## src/rtl/operator_sequencer_pkg.sv

```systemverilog
// Shared types for the operator sequencer: operator IDs, queued config writes, FSM states.
package operator_sequencer_pkg;

  localparam int NUM_VOICE_OPERATORS = 24;
  typedef logic [4:0] VoiceOperatorID_t;

  localparam VoiceOperatorID_t LAST_OP_ID = VoiceOperatorID_t'(NUM_VOICE_OPERATORS - 1);

  typedef struct packed {
    VoiceOperatorID_t addr;
    logic [1:0]       select;
    logic [7:0]       data;
  } AlgorithmCfgWrite_t;

  typedef enum logic [1:0] {IDLE, SWEEP, DRAIN} SeqState_t;

endpackage

```

## src/rtl/operator_sequencer_if.sv

```systemverilog
// Frame-control, operator-stream and config-write signals of operator_sequencer.
// OPERATOR_SEQUENCER_MISS_COUNT_EN adds o_TickMissCount.
interface operator_sequencer_if;
  import operator_sequencer_pkg::*;

  logic             i_Enable;
  logic             i_SampleTick;
  VoiceOperatorID_t o_VoiceOperator;
  logic             o_VoiceOperatorValid;
  logic             o_FrameBusy;
  logic             o_FrameDone;
  logic             o_TickMissed;
  logic             i_CfgValid;
  logic             o_CfgReady;
  VoiceOperatorID_t i_CfgAddr;
  logic [1:0]       i_CfgSelect;
  logic [7:0]       i_CfgData;
  logic [1:0]       o_AlgorithmWriteEnable;
  VoiceOperatorID_t o_AlgorithmWriteAddr;
  logic [7:0]       o_AlgorithmWriteData;
`ifdef OPERATOR_SEQUENCER_MISS_COUNT_EN
  logic [15:0]      o_TickMissCount;
`endif

  modport master (
`ifdef OPERATOR_SEQUENCER_MISS_COUNT_EN
    input  o_TickMissCount,
`endif
    output i_Enable, i_SampleTick, i_CfgValid, i_CfgAddr, i_CfgSelect, i_CfgData,
    input  o_VoiceOperator, o_VoiceOperatorValid, o_FrameBusy, o_FrameDone, o_TickMissed,
    input  o_CfgReady, o_AlgorithmWriteEnable, o_AlgorithmWriteAddr, o_AlgorithmWriteData
  );

  modport slave (
`ifdef OPERATOR_SEQUENCER_MISS_COUNT_EN
    output o_TickMissCount,
`endif
    input  i_Enable, i_SampleTick, i_CfgValid, i_CfgAddr, i_CfgSelect, i_CfgData,
    output o_VoiceOperator, o_VoiceOperatorValid, o_FrameBusy, o_FrameDone, o_TickMissed,
    output o_CfgReady, o_AlgorithmWriteEnable, o_AlgorithmWriteAddr, o_AlgorithmWriteData
  );

endinterface

```

## src/rtl/operator_sequencer_config_fifo.sv

```systemverilog
// Small synchronous FIFO; full/empty are registered, so a pop never frees a slot for a same-cycle push.
module config_fifo #(
  parameter int  DEPTH = 4,
  parameter type T     = logic
) (
  input  logic i_Clock,
  input  logic i_Reset_n,
  input  logic push,
  input  T     push_data,
  input  logic pop,
  output T     pop_data,
  output logic full,
  output logic empty
);
  localparam int AW = $clog2(DEPTH);

  T              mem_q [DEPTH];
  logic [AW-1:0] wr_ptr_q, wr_ptr_d, rd_ptr_q, rd_ptr_d;
  logic [AW:0]   count_q, count_d;
  logic          full_q, full_d, empty_q, empty_d;
  logic          do_push, do_pop;

  always_comb begin
    do_push  = push && !full_q;
    do_pop   = pop && !empty_q;
    wr_ptr_d = wr_ptr_q + AW'(do_push);
    rd_ptr_d = rd_ptr_q + AW'(do_pop);
    count_d  = count_q + (AW+1)'(do_push) - (AW+1)'(do_pop);
    full_d   = (count_d == (AW+1)'(DEPTH));
    empty_d  = (count_d == '0);
  end

  always_ff @(posedge i_Clock or negedge i_Reset_n) begin
    if (!i_Reset_n) begin
      wr_ptr_q <= '0;
      rd_ptr_q <= '0;
      count_q  <= '0;
      full_q   <= 1'b0;
      empty_q  <= 1'b1;
    end else begin
      wr_ptr_q <= wr_ptr_d;
      rd_ptr_q <= rd_ptr_d;
      count_q  <= count_d;
      full_q   <= full_d;
      empty_q  <= empty_d;
    end
  end

  always_ff @(posedge i_Clock) begin
    if (do_push) mem_q[wr_ptr_q] <= push_data;
  end

  assign pop_data = mem_q[rd_ptr_q];
  assign full     = full_q;
  assign empty    = empty_q;

endmodule

```

## src/rtl/operator_sequencer.sv

```systemverilog
// Sweeps operator IDs into the modulator once per sample frame and applies queued config writes between frames.
// Build option OPERATOR_SEQUENCER_MISS_COUNT_EN adds a saturating missed-tick counter.
module operator_sequencer
  import operator_sequencer_pkg::*;
#(
  parameter int DRAIN_CYCLES   = 8,
  parameter int CFG_FIFO_DEPTH = 4
) (
  input logic               i_Clock,
  input logic               i_Reset_n,
  operator_sequencer_if.slave bus
);
  localparam int DW = (DRAIN_CYCLES > 1) ? $clog2(DRAIN_CYCLES) : 1;

  SeqState_t          state_q, state_d;
  VoiceOperatorID_t   id_q, id_d;
  logic [DW-1:0]      drain_q, drain_d;
  logic               valid_q, valid_d, busy_q, busy_d;
  logic               done_q, done_d, missed_q, missed_d;
  logic [1:0]         we_q, we_d;
  VoiceOperatorID_t   waddr_q, waddr_d;
  logic [7:0]         wdata_q, wdata_d;
  logic               start, cfg_pop, cfg_full, cfg_empty;
  AlgorithmCfgWrite_t cfg_in, cfg_head;

  assign cfg_in = '{addr: bus.i_CfgAddr, select: bus.i_CfgSelect, data: bus.i_CfgData};

  config_fifo #(.DEPTH(CFG_FIFO_DEPTH), .T(AlgorithmCfgWrite_t)) u_cfg_fifo (
    .i_Clock   (i_Clock),
    .i_Reset_n (i_Reset_n),
    .push      (bus.i_CfgValid),
    .push_data (cfg_in),
    .pop       (cfg_pop),
    .pop_data  (cfg_head),
    .full      (cfg_full),
    .empty     (cfg_empty)
  );

  always_comb begin
    start    = bus.i_SampleTick && bus.i_Enable;
    state_d  = state_q;
    id_d     = '0;
    drain_d  = drain_q;
    done_d   = 1'b0;
    missed_d = 1'b0;
    cfg_pop  = 1'b0;
    we_d     = '0;
    waddr_d  = '0;
    wdata_d  = '0;
    unique case (state_q)
      IDLE: begin
        // A start tick wins over a pending config pop in the same cycle.
        if (start) begin
          state_d = SWEEP;
        end else if (!cfg_empty) begin
          cfg_pop = 1'b1;
          we_d    = cfg_head.select;
          waddr_d = cfg_head.addr;
          wdata_d = cfg_head.data;
        end
      end
      SWEEP: begin
        missed_d = start;
        if (id_q == LAST_OP_ID) begin
          state_d = DRAIN;
          drain_d = DW'(DRAIN_CYCLES - 1);
        end else begin
          id_d = id_q + 1'b1;
        end
      end
      DRAIN: begin
        missed_d = start;
        if (drain_q == '0) begin
          state_d = IDLE;
          done_d  = 1'b1;
        end else begin
          drain_d = drain_q - 1'b1;
        end
      end
      default: state_d = IDLE;
    endcase
    valid_d = (state_d == SWEEP);
    busy_d  = (state_d != IDLE);
  end

  always_ff @(posedge i_Clock or negedge i_Reset_n) begin
    if (!i_Reset_n) begin
      state_q  <= IDLE;
      id_q     <= '0;
      drain_q  <= '0;
      valid_q  <= 1'b0;
      busy_q   <= 1'b0;
      done_q   <= 1'b0;
      missed_q <= 1'b0;
      we_q     <= '0;
      waddr_q  <= '0;
      wdata_q  <= '0;
    end else begin
      state_q  <= state_d;
      id_q     <= id_d;
      drain_q  <= drain_d;
      valid_q  <= valid_d;
      busy_q   <= busy_d;
      done_q   <= done_d;
      missed_q <= missed_d;
      we_q     <= we_d;
      waddr_q  <= waddr_d;
      wdata_q  <= wdata_d;
    end
  end

  assign bus.o_VoiceOperator        = id_q;
  assign bus.o_VoiceOperatorValid   = valid_q;
  assign bus.o_FrameBusy            = busy_q;
  assign bus.o_FrameDone            = done_q;
  assign bus.o_TickMissed           = missed_q;
  assign bus.o_CfgReady             = !cfg_full;
  assign bus.o_AlgorithmWriteEnable = we_q;
  assign bus.o_AlgorithmWriteAddr   = waddr_q;
  assign bus.o_AlgorithmWriteData   = wdata_q;

`ifdef OPERATOR_SEQUENCER_MISS_COUNT_EN
  logic [15:0] miss_cnt_q, miss_cnt_d;

  always_comb begin
    miss_cnt_d = miss_cnt_q;
    if (missed_d && (miss_cnt_q != 16'hFFFF)) miss_cnt_d = miss_cnt_q + 16'd1;
  end

  always_ff @(posedge i_Clock or negedge i_Reset_n) begin
    if (!i_Reset_n) miss_cnt_q <= '0;
    else            miss_cnt_q <= miss_cnt_d;
  end

  assign bus.o_TickMissCount = miss_cnt_q;
`endif

endmodule
```

## src/flat_wrapper.sv

```systemverilog
// flat-port wrapper written by rule: the top's interface ports become plain ports
module operator_sequencer_flat import operator_sequencer_pkg::*;
#(
  parameter int DRAIN_CYCLES   = 8,
  parameter int CFG_FIFO_DEPTH = 4
)
  (i_Clock, i_Reset_n, bus_i_Enable, bus_i_SampleTick, bus_i_CfgValid, bus_i_CfgAddr, bus_i_CfgSelect, bus_i_CfgData, bus_o_VoiceOperator, bus_o_VoiceOperatorValid, bus_o_FrameBusy, bus_o_FrameDone, bus_o_TickMissed, bus_o_CfgReady, bus_o_AlgorithmWriteEnable, bus_o_AlgorithmWriteAddr, bus_o_AlgorithmWriteData);
  operator_sequencer_if bus_i ();
  input logic i_Clock;
  input logic i_Reset_n;
  input wire logic [$bits(bus_i.i_Enable)-1:0] bus_i_Enable;
  input wire logic [$bits(bus_i.i_SampleTick)-1:0] bus_i_SampleTick;
  input wire logic [$bits(bus_i.i_CfgValid)-1:0] bus_i_CfgValid;
  input wire logic [$bits(bus_i.i_CfgAddr)-1:0] bus_i_CfgAddr;
  input wire logic [$bits(bus_i.i_CfgSelect)-1:0] bus_i_CfgSelect;
  input wire logic [$bits(bus_i.i_CfgData)-1:0] bus_i_CfgData;
  output wire logic [$bits(bus_i.o_VoiceOperator)-1:0] bus_o_VoiceOperator;
  output wire logic [$bits(bus_i.o_VoiceOperatorValid)-1:0] bus_o_VoiceOperatorValid;
  output wire logic [$bits(bus_i.o_FrameBusy)-1:0] bus_o_FrameBusy;
  output wire logic [$bits(bus_i.o_FrameDone)-1:0] bus_o_FrameDone;
  output wire logic [$bits(bus_i.o_TickMissed)-1:0] bus_o_TickMissed;
  output wire logic [$bits(bus_i.o_CfgReady)-1:0] bus_o_CfgReady;
  output wire logic [$bits(bus_i.o_AlgorithmWriteEnable)-1:0] bus_o_AlgorithmWriteEnable;
  output wire logic [$bits(bus_i.o_AlgorithmWriteAddr)-1:0] bus_o_AlgorithmWriteAddr;
  output wire logic [$bits(bus_i.o_AlgorithmWriteData)-1:0] bus_o_AlgorithmWriteData;
  assign bus_i.i_Enable = bus_i_Enable;
  assign bus_i.i_SampleTick = bus_i_SampleTick;
  assign bus_i.i_CfgValid = bus_i_CfgValid;
  assign bus_i.i_CfgAddr = bus_i_CfgAddr;
  assign bus_i.i_CfgSelect = bus_i_CfgSelect;
  assign bus_i.i_CfgData = bus_i_CfgData;
  assign bus_o_VoiceOperator = bus_i.o_VoiceOperator;
  assign bus_o_VoiceOperatorValid = bus_i.o_VoiceOperatorValid;
  assign bus_o_FrameBusy = bus_i.o_FrameBusy;
  assign bus_o_FrameDone = bus_i.o_FrameDone;
  assign bus_o_TickMissed = bus_i.o_TickMissed;
  assign bus_o_CfgReady = bus_i.o_CfgReady;
  assign bus_o_AlgorithmWriteEnable = bus_i.o_AlgorithmWriteEnable;
  assign bus_o_AlgorithmWriteAddr = bus_i.o_AlgorithmWriteAddr;
  assign bus_o_AlgorithmWriteData = bus_i.o_AlgorithmWriteData;
  operator_sequencer #(.DRAIN_CYCLES(DRAIN_CYCLES), .CFG_FIFO_DEPTH(CFG_FIFO_DEPTH)) u_core (.i_Clock(i_Clock), .i_Reset_n(i_Reset_n), .bus(bus_i));
endmodule
```

## config.mk

```make
export PLATFORM = asap7
export DESIGN_NAME = operator_sequencer_flat
export DESIGN_NICKNAME = d
export VERILOG_FILES = /design/src/rtl/operator_sequencer_pkg.sv /design/src/rtl/operator_sequencer_if.sv /design/src/rtl/operator_sequencer_config_fifo.sv /design/src/rtl/operator_sequencer.sv /design/src/flat_wrapper.sv
export SDC_FILE = /design/constraint.sdc
export NUM_CORES = 1
export LEC_CHECK = 0
export ABC_AREA = 1
export BUFFER_PORTS_ARGS = -buffer_cell BUFx2_ASAP7_75t_R
export CORE_MARGIN = 1
export CORE_UTILIZATION = 35
export CORNER = BC
export DETAILED_ROUTE_END_ITERATION = 7
export PLACE_DENSITY_LB_ADDON = 0.2
export SKIP_CTS_REPAIR_TIMING = 1
export SYNTH_ARGS = -nofsm -noshare
export SYNTH_HDL_FRONTEND = slang
export SYNTH_SLANG_ARGS = --single-unit
```

## constraint.sdc

```tcl
# times in ps, capacitances in fF
create_clock -name i_Clock -period 220 [get_ports i_Clock]
set_input_delay 44 -clock i_Clock [delete_from_list [all_inputs] [get_ports i_Clock]]
set_output_delay 44 -clock i_Clock [all_outputs]
set_load 10 [all_outputs]
```

==> results of run 1 <==
[registers in the layout, indices dropped and copies added (netlist names), 3 cells and up]
| signal | count |
|---|---|
| u_core.bus.o_AlgorithmWriteData | 8 |
| u_core.bus.o_AlgorithmWriteAddr | 5 |
| u_core.bus.o_VoiceOperator | 5 |
| u_core.u_cfg_fifo.count_q | 3 |
| u_core.drain_q | 3 |
| u_core.u_cfg_fifo.mem_q | 60 |
[path summary, 6_finish.rpt]
path	from	endpoint	cells after the start
max in group asynchronous	i_Reset_n	u_core.bus.o_AlgorithmWriteData[5]	2
min reg2reg	u_core.drain_q[0]	u_core.drain_q[0]	1
min in group i_Clock	bus_i_CfgData[3]	u_core.u_cfg_fifo.mem_q[1][3]	2
max	u_core.state_q[1]	u_core.u_cfg_fifo.full	9
max reg2reg	u_core.state_q[1]	u_core.u_cfg_fifo.full	9
min	i_Reset_n	u_core.u_cfg_fifo.wr_ptr_q[1]	1
[where the power goes]
| part | leakage (nW) | total, mW | internal, mW | switching [mW] |
|---|---|---|---|---|
| clock network | 1.24 | 0.379 | 0.162 | 0.218 |
| logic | 22.6 | 1.64 | 0.761 | 0.884 |
| registers | 12.6 | 1.35 | 1.14 | 0.213 |
| total | 36.4 | 3.37 | 2.06 | 1.31 |
[area by class of cell]
cell class / instances / area (sq um) / area share [%]
tie cells: 37 / 1.62 / 2.30
clock buffers: 13 / 1.46 / 2.08
repair buffers: 61 / 4.69 / 6.68
flip-flops and latches: 97 / 31.5 / 44.9
multi-input cells: 256 / 25.6 / 36.4
inverters: 44 / 2.36 / 3.36
clock inverters: 3 / 0.190 / 0.270
well taps: 96 / 2.80 / 3.99
[worst max-delay path, stage by stage, from the launching register on]
cell and delay (ps):
DFFASRHQNx1 53, NAND3x2 23, NOR2x2 13, NAND2x2 9, AOI21x1 9, INVx1 11
FAx1 39, INVx1 14, OAI21x1 14, NOR2x1 9
[cell usage in the layout, fill, tap and decap left out, types with 5 or more instances in the layout]
master        n
NOR2x2        6
DFFASRHQNx1  37
NAND2x1      70
OA21x2       62
INVx1        36
NOR2x1        5
BUFx3        17
TIEHIx1      37
BUFx2        45
AO21x1       63
DFFHQNx1     60
AND3x1        6
BUFx4         9
AOI21x1      19
XOR2x2        5
[cell families (layout without fill, tap and decap cells)]
group,Yosys count,after routing
flip-flops,97,97
other,1,37
adder cells (fa/ha/maj),1,1
XOR/XNOR,6,6
AND/OR/NAND/NOR,99,99
AO/OA/AOI/OAI,150,150
buffers and inverters,66,121
[per-stage QoR]
stage | hold WS, ps | utilization (%) | instances | instance area (sq um)
3_5_place_dp | 43.5 | 40.2 | 591 | 68.6
4_1_cts | 8.40 | 41.1 | 607 | 70.2
6_report | 7.47 | 41.1 | 607 | 70.2
5_1_grt | 7.05 | 41.1 | 607 | 70.2
3_3_place_gp | 43.1 | 40.2 | 591 | 68.6
2_1_floorplan | 18.2 | - | 456 | 62.8
[metal layers]
metal	GRT usage, %	vias up	wire, um
M4	1.63	42	48
M2	12.9	2093	441
M3	12.2	109	536
M6	0	0	0
M5	2.70	0	44
M1	-	1489	-
M7	0	-	0
==> results_dict.tcl, run 1 <==
set metrics [dict create \
    status "complete, no violations" \
    clk_pin_slew_ps 21 \
    drive_gt1_share_pct 33.5 \
    power.density_nw_per_um2 48000 \
    h-tree-depth 3 \
    vdd_drop_max_v 0.00825 \
    ys.flop_type "DFFHQNx1" \
    hpwlAfterDp_um 730 \
    initial_core_util_pct 35.8 \
    synth_adder_area_share_pct 0.334 \
    rows 48 \
    setup_viol 0 \
    drc 0 \
    synth_top_area_share_pct 28.6 \
    fillerInstances 883 \
    dieWidth_um 15.2 \
    grtUsageTotal_pct 6.01 \
    synth.most_common_cell "NAND2x1" \
    layout_worst_path_cycle_share_pct 94.3 \
    p_leak_nw 36.4 \
    grt_start_max_net_pins 31 \
    yosys.area.top_type "DFFHQNx1" \
    slew_violations 0 \
    synth_cell_type_count 29 \
    post_drt_wl_per_cell_um 1.76 \
    finalWeightedCongestion 0.530 \
    io_pins 45 \
    drt_iter0_drc 34 \
    wl_mm 1.07 \
    cts_buffer_depth 2 \
    cts_buffers 9 \
    area_growth_pct 14.9 \
    insertion_delay_ps 49 \
    core_sq_um 171 \
    synth_comb_area_leader "compound AO/OA/AOI/OAI gates" \
    cp.arrival_ps 243 \
    dr_total_vias 3733 \
    worstSetupPathType "reg -> reg" \
    pre_cts_slack_ps 5.69 \
    end_kind "flop" \
    diodes 0 \
    cts.sink_count 97 \
    reg2reg_slack_ps 13 \
    worst_pin_slew_ps 111 \
    relSlewSlack_pct 65.4 \
    synth_warnings 1 \
    finalHoldViolCount 0 \
    synth_compound_area_share_pct 24.1 \
    cp.required_ps 256 \
    grt_pass1_vias 3695 \
    synthTopCellsByArea "DFFHQNx1 29%, DFFASRHQNx1 23%, OA21x2 10%, NAND2x1 10%, AO21x1 9.0%" \
    max_freq_mhz 4820 \
    first_pass_iters 4 \
    rsz0062_at_grt "no" \
    maxCapViolations 0 \
    fin_nets 527 \
    ant_nets 0 \
    cts_tree "built" \
    synth-simple-area-share_pct 15.7 \
    io_buffers 44 \
    fp.dieH_um 15.2 \
    root_buffer "BUFx4" \
    netlist_area_sq_um 61.1 \
    ys_seq_area_share_pct 51.5 \
    hold_path_class "in -> async" \
    setup_slack_ps 12.5 \
    period_needed_ps 207 \
    synth_common_cells "71 x NAND2x1, 63 x AO21x1, 62 x OA21x2" \
    fin_skew_ps 3.75 \
    grt-ovfl-total 0 \
    syn_avg_cell_area_sq_um 0.146 \
    synth_xor_area_share_pct 1.57 \
    crit_fanout 3 \
    critPathLaunchType "flop" \
    tns_ps 0 \
    drt-vias-per-instance 6.15 \
    synth.ff_latch_count 97 \
    power_mw 3.37 \
    syn-instance-count 420 \
    grt_pass1_wl_mm 1.74 \
    async_reset_ff_share_pct 38.1 \
    die_area_sq_um 232 \
]
Power figures use the tool's default switching activity.
==> inputs of run 2 (changes only) <==
==> constraint.sdc (replaced) <==
# times in ps, capacitances in fF
create_clock -name i_Clock -period 220 [get_ports i_Clock]
set_input_delay 0 -clock i_Clock [delete_from_list [all_inputs] [get_ports i_Clock]]
set_output_delay 0 -clock i_Clock [all_outputs]
set_load 10 [all_outputs]
==> run 2 against run 1 <==
Sequential share of layout area decreased by 3.4 points. Sequential cell count unchanged. Via count increased by 8.3%. Largest cell class unchanged.
==> results_dict.tcl, run 2 (synthesis results as in run 1) <==
set metrics [dict create \
    diodes 0 \
    critPathLaunchType "flop" \
    first_pass_iters 4 \
    setup_viol 0 \
    root_buffer "BUFx4" \
    drt-vias-per-instance 5.93 \
    regMostFlops "u_core.u_cfg_fifo.mem_q" \
    hp-start "bus_i_SampleTick" \
    p_leak_nw 40.3 \
    status "complete, no violations" \
    ant_nets 0 \
    drc 0 \
    final_util_pct 44.5 \
    crit_fanout 3 \
    grt-ovfl-total 0 \
    period_needed_ps 211 \
    fin_nets 602 \
    top_usage_layer "M2" \
    grt_start_max_net_pins 31 \
    rr_worst_depth 9 \
    cts_buffer_depth 2 \
    hold_depth 6 \
    grtUsageTotal_pct 5.86 \
    wl_mm 1.08 \
    dr_total_vias 4043 \
    final_area_sq_um 76.0 \
    fillerInstances 879 \
    final_common_cell "BUFx2" \
    cp.required_ps 258 \
    reg2reg_slack_ps 9 \
    max_freq_mhz 4740 \
    fp.dieH_um 15.2 \
    vdd_drop_max_v 0.00690 \
    maxCapViolations 0 \
    finalHoldViolCount 0 \
    fin_skew_ps 3.33 \
    initial_core_util_pct 35.8 \
    relSlewSlack_pct 76.0 \
    cts_buffers 9 \
    slew_violations 0 \
    cts_tree "built" \
    hold_path_class "in -> reg" \
    h-tree-depth 3 \
    drive_gt1_share_pct 42.0 \
    grt.m3_usage_pct 11.9 \
    grtUsagem4_pct 1.56 \
    core_sq_um 171 \
    die_area_sq_um 232 \
    rsz0062_at_grt "no" \
    cts.sink_count 97 \
    grtUsagem2_pct 12.6 \
    end_kind "flop" \
    power_mw 3.50 \
    post_drt_wl_per_cell_um 1.59 \
    layout_worst_path_cycle_share_pct 95.8 \
    cp.arrival_ps 248 \
    worst_pin_slew_ps 76.7 \
    final_cell_mix "120 x BUFx2, 70 x NAND2x1, 63 x AO21x1" \
    clk_pin_slew_ps 20 \
    io_buffers 44 \
    min_to "u_core.u_cfg_fifo.count_q[0]" \
    hpwlAfterDp_um 706 \
    regToRegStartpoint "u_core.state_q[1]" \
    power.density_nw_per_um2 46100 \
    largest_reg_flops 60 \
    placed_area_sq_um 68.5 \
    drt_iter0_drc 54 \
    dieWidth_um 15.2 \
    grt_pass1_wl_mm 1.71 \
    tns_ps 0 \
    insertion_delay_ps 48 \
    io_pins 45 \
    hold_slack_ps 2.02 \
    worstSetupPathType "reg -> reg" \
    finalWeightedCongestion 0.516 \
    rows 48 \
    worst_r2r_endpoint "u_core.u_cfg_fifo.full" \
    area_growth_pct 24.3 \
    grt_pass1_vias 3607 \
]
-- run 2: cell count changes in the layout (fill, tap and decap cells not counted) --
cell and change:
BUFx4f -2, INVx3 -1, BUFx2 +75, BUFx24 +1, BUFx3 +2
-- run 2: final cells by class --
cell class	instances	area (sq um)	share of cell area, %
Sequential cell	97	31.5	41.5
Multi-Input combinational cell	256	25.6	33.7
Timing Repair Buffer	136	10.2	13.4
Tap cell	96	2.80	3.68
Inverter	44	2.36	3.11
Clock buffer	14	1.81	2.38
Tie cell	37	1.62	2.13
Clock inverter	2	0.117	0.153
-- run 2: worst max path at each step --
stage | start | end | slack, ps | depth (start not counted)
CTS | u_core.u_cfg_fifo.empty | u_core.u_cfg_fifo.full | 6 | 9
global route | u_core.state_q[1] | u_core.u_cfg_fifo.full | 1 | 9
finish | u_core.state_q[1] | u_core.u_cfg_fifo.full | 9 | 9
floorplan | u_core.u_cfg_fifo.full | u_core.u_cfg_fifo.full | -8 | 9
global placement | u_core.u_cfg_fifo.empty | u_core.u_cfg_fifo.full | 12 | 9
detailed placement | u_core.u_cfg_fifo.empty | u_core.u_cfg_fifo.full | 9 | 9
-- run 2: metrics by stage --
stage          instances  setup slack (ps)
2_1_floorplan        456             -7.72
3_5_place_dp         590              8.62
4_1_cts              606              6.45
3_3_place_gp         590              11.8
5_1_grt              682              1.40
6_report             682              9.23
-- run 2: power breakdown --
group          total (mW)  switching, mW  leakage [nW]  internal [mW]
clock network       0.424          0.215          1.57          0.209
registers            1.35          0.212          12.6           1.14
logic                1.73          0.901          26.2          0.831
-- run 2: worst max-delay path, stage by stage (launching register included) --
cell and delay [ps]:
DFFASRHQNx1 53, NAND3x2 23, NOR2x2 13, NAND2x2 9, AOI21x1 10, INVx1 13
FAx1 41, INVx1 15, OAI21x1 13, NOR2x1 9
-- run 2: layer usage --
metal	wire length [um]	vias to the layer above	part of all wire, %
M1	-	1639	-
M2	438	2232	40
M3	545	130	50
M4	56	42	5.2
M5	43	0	4.0
M6	0	0	0
M7	0	-	0
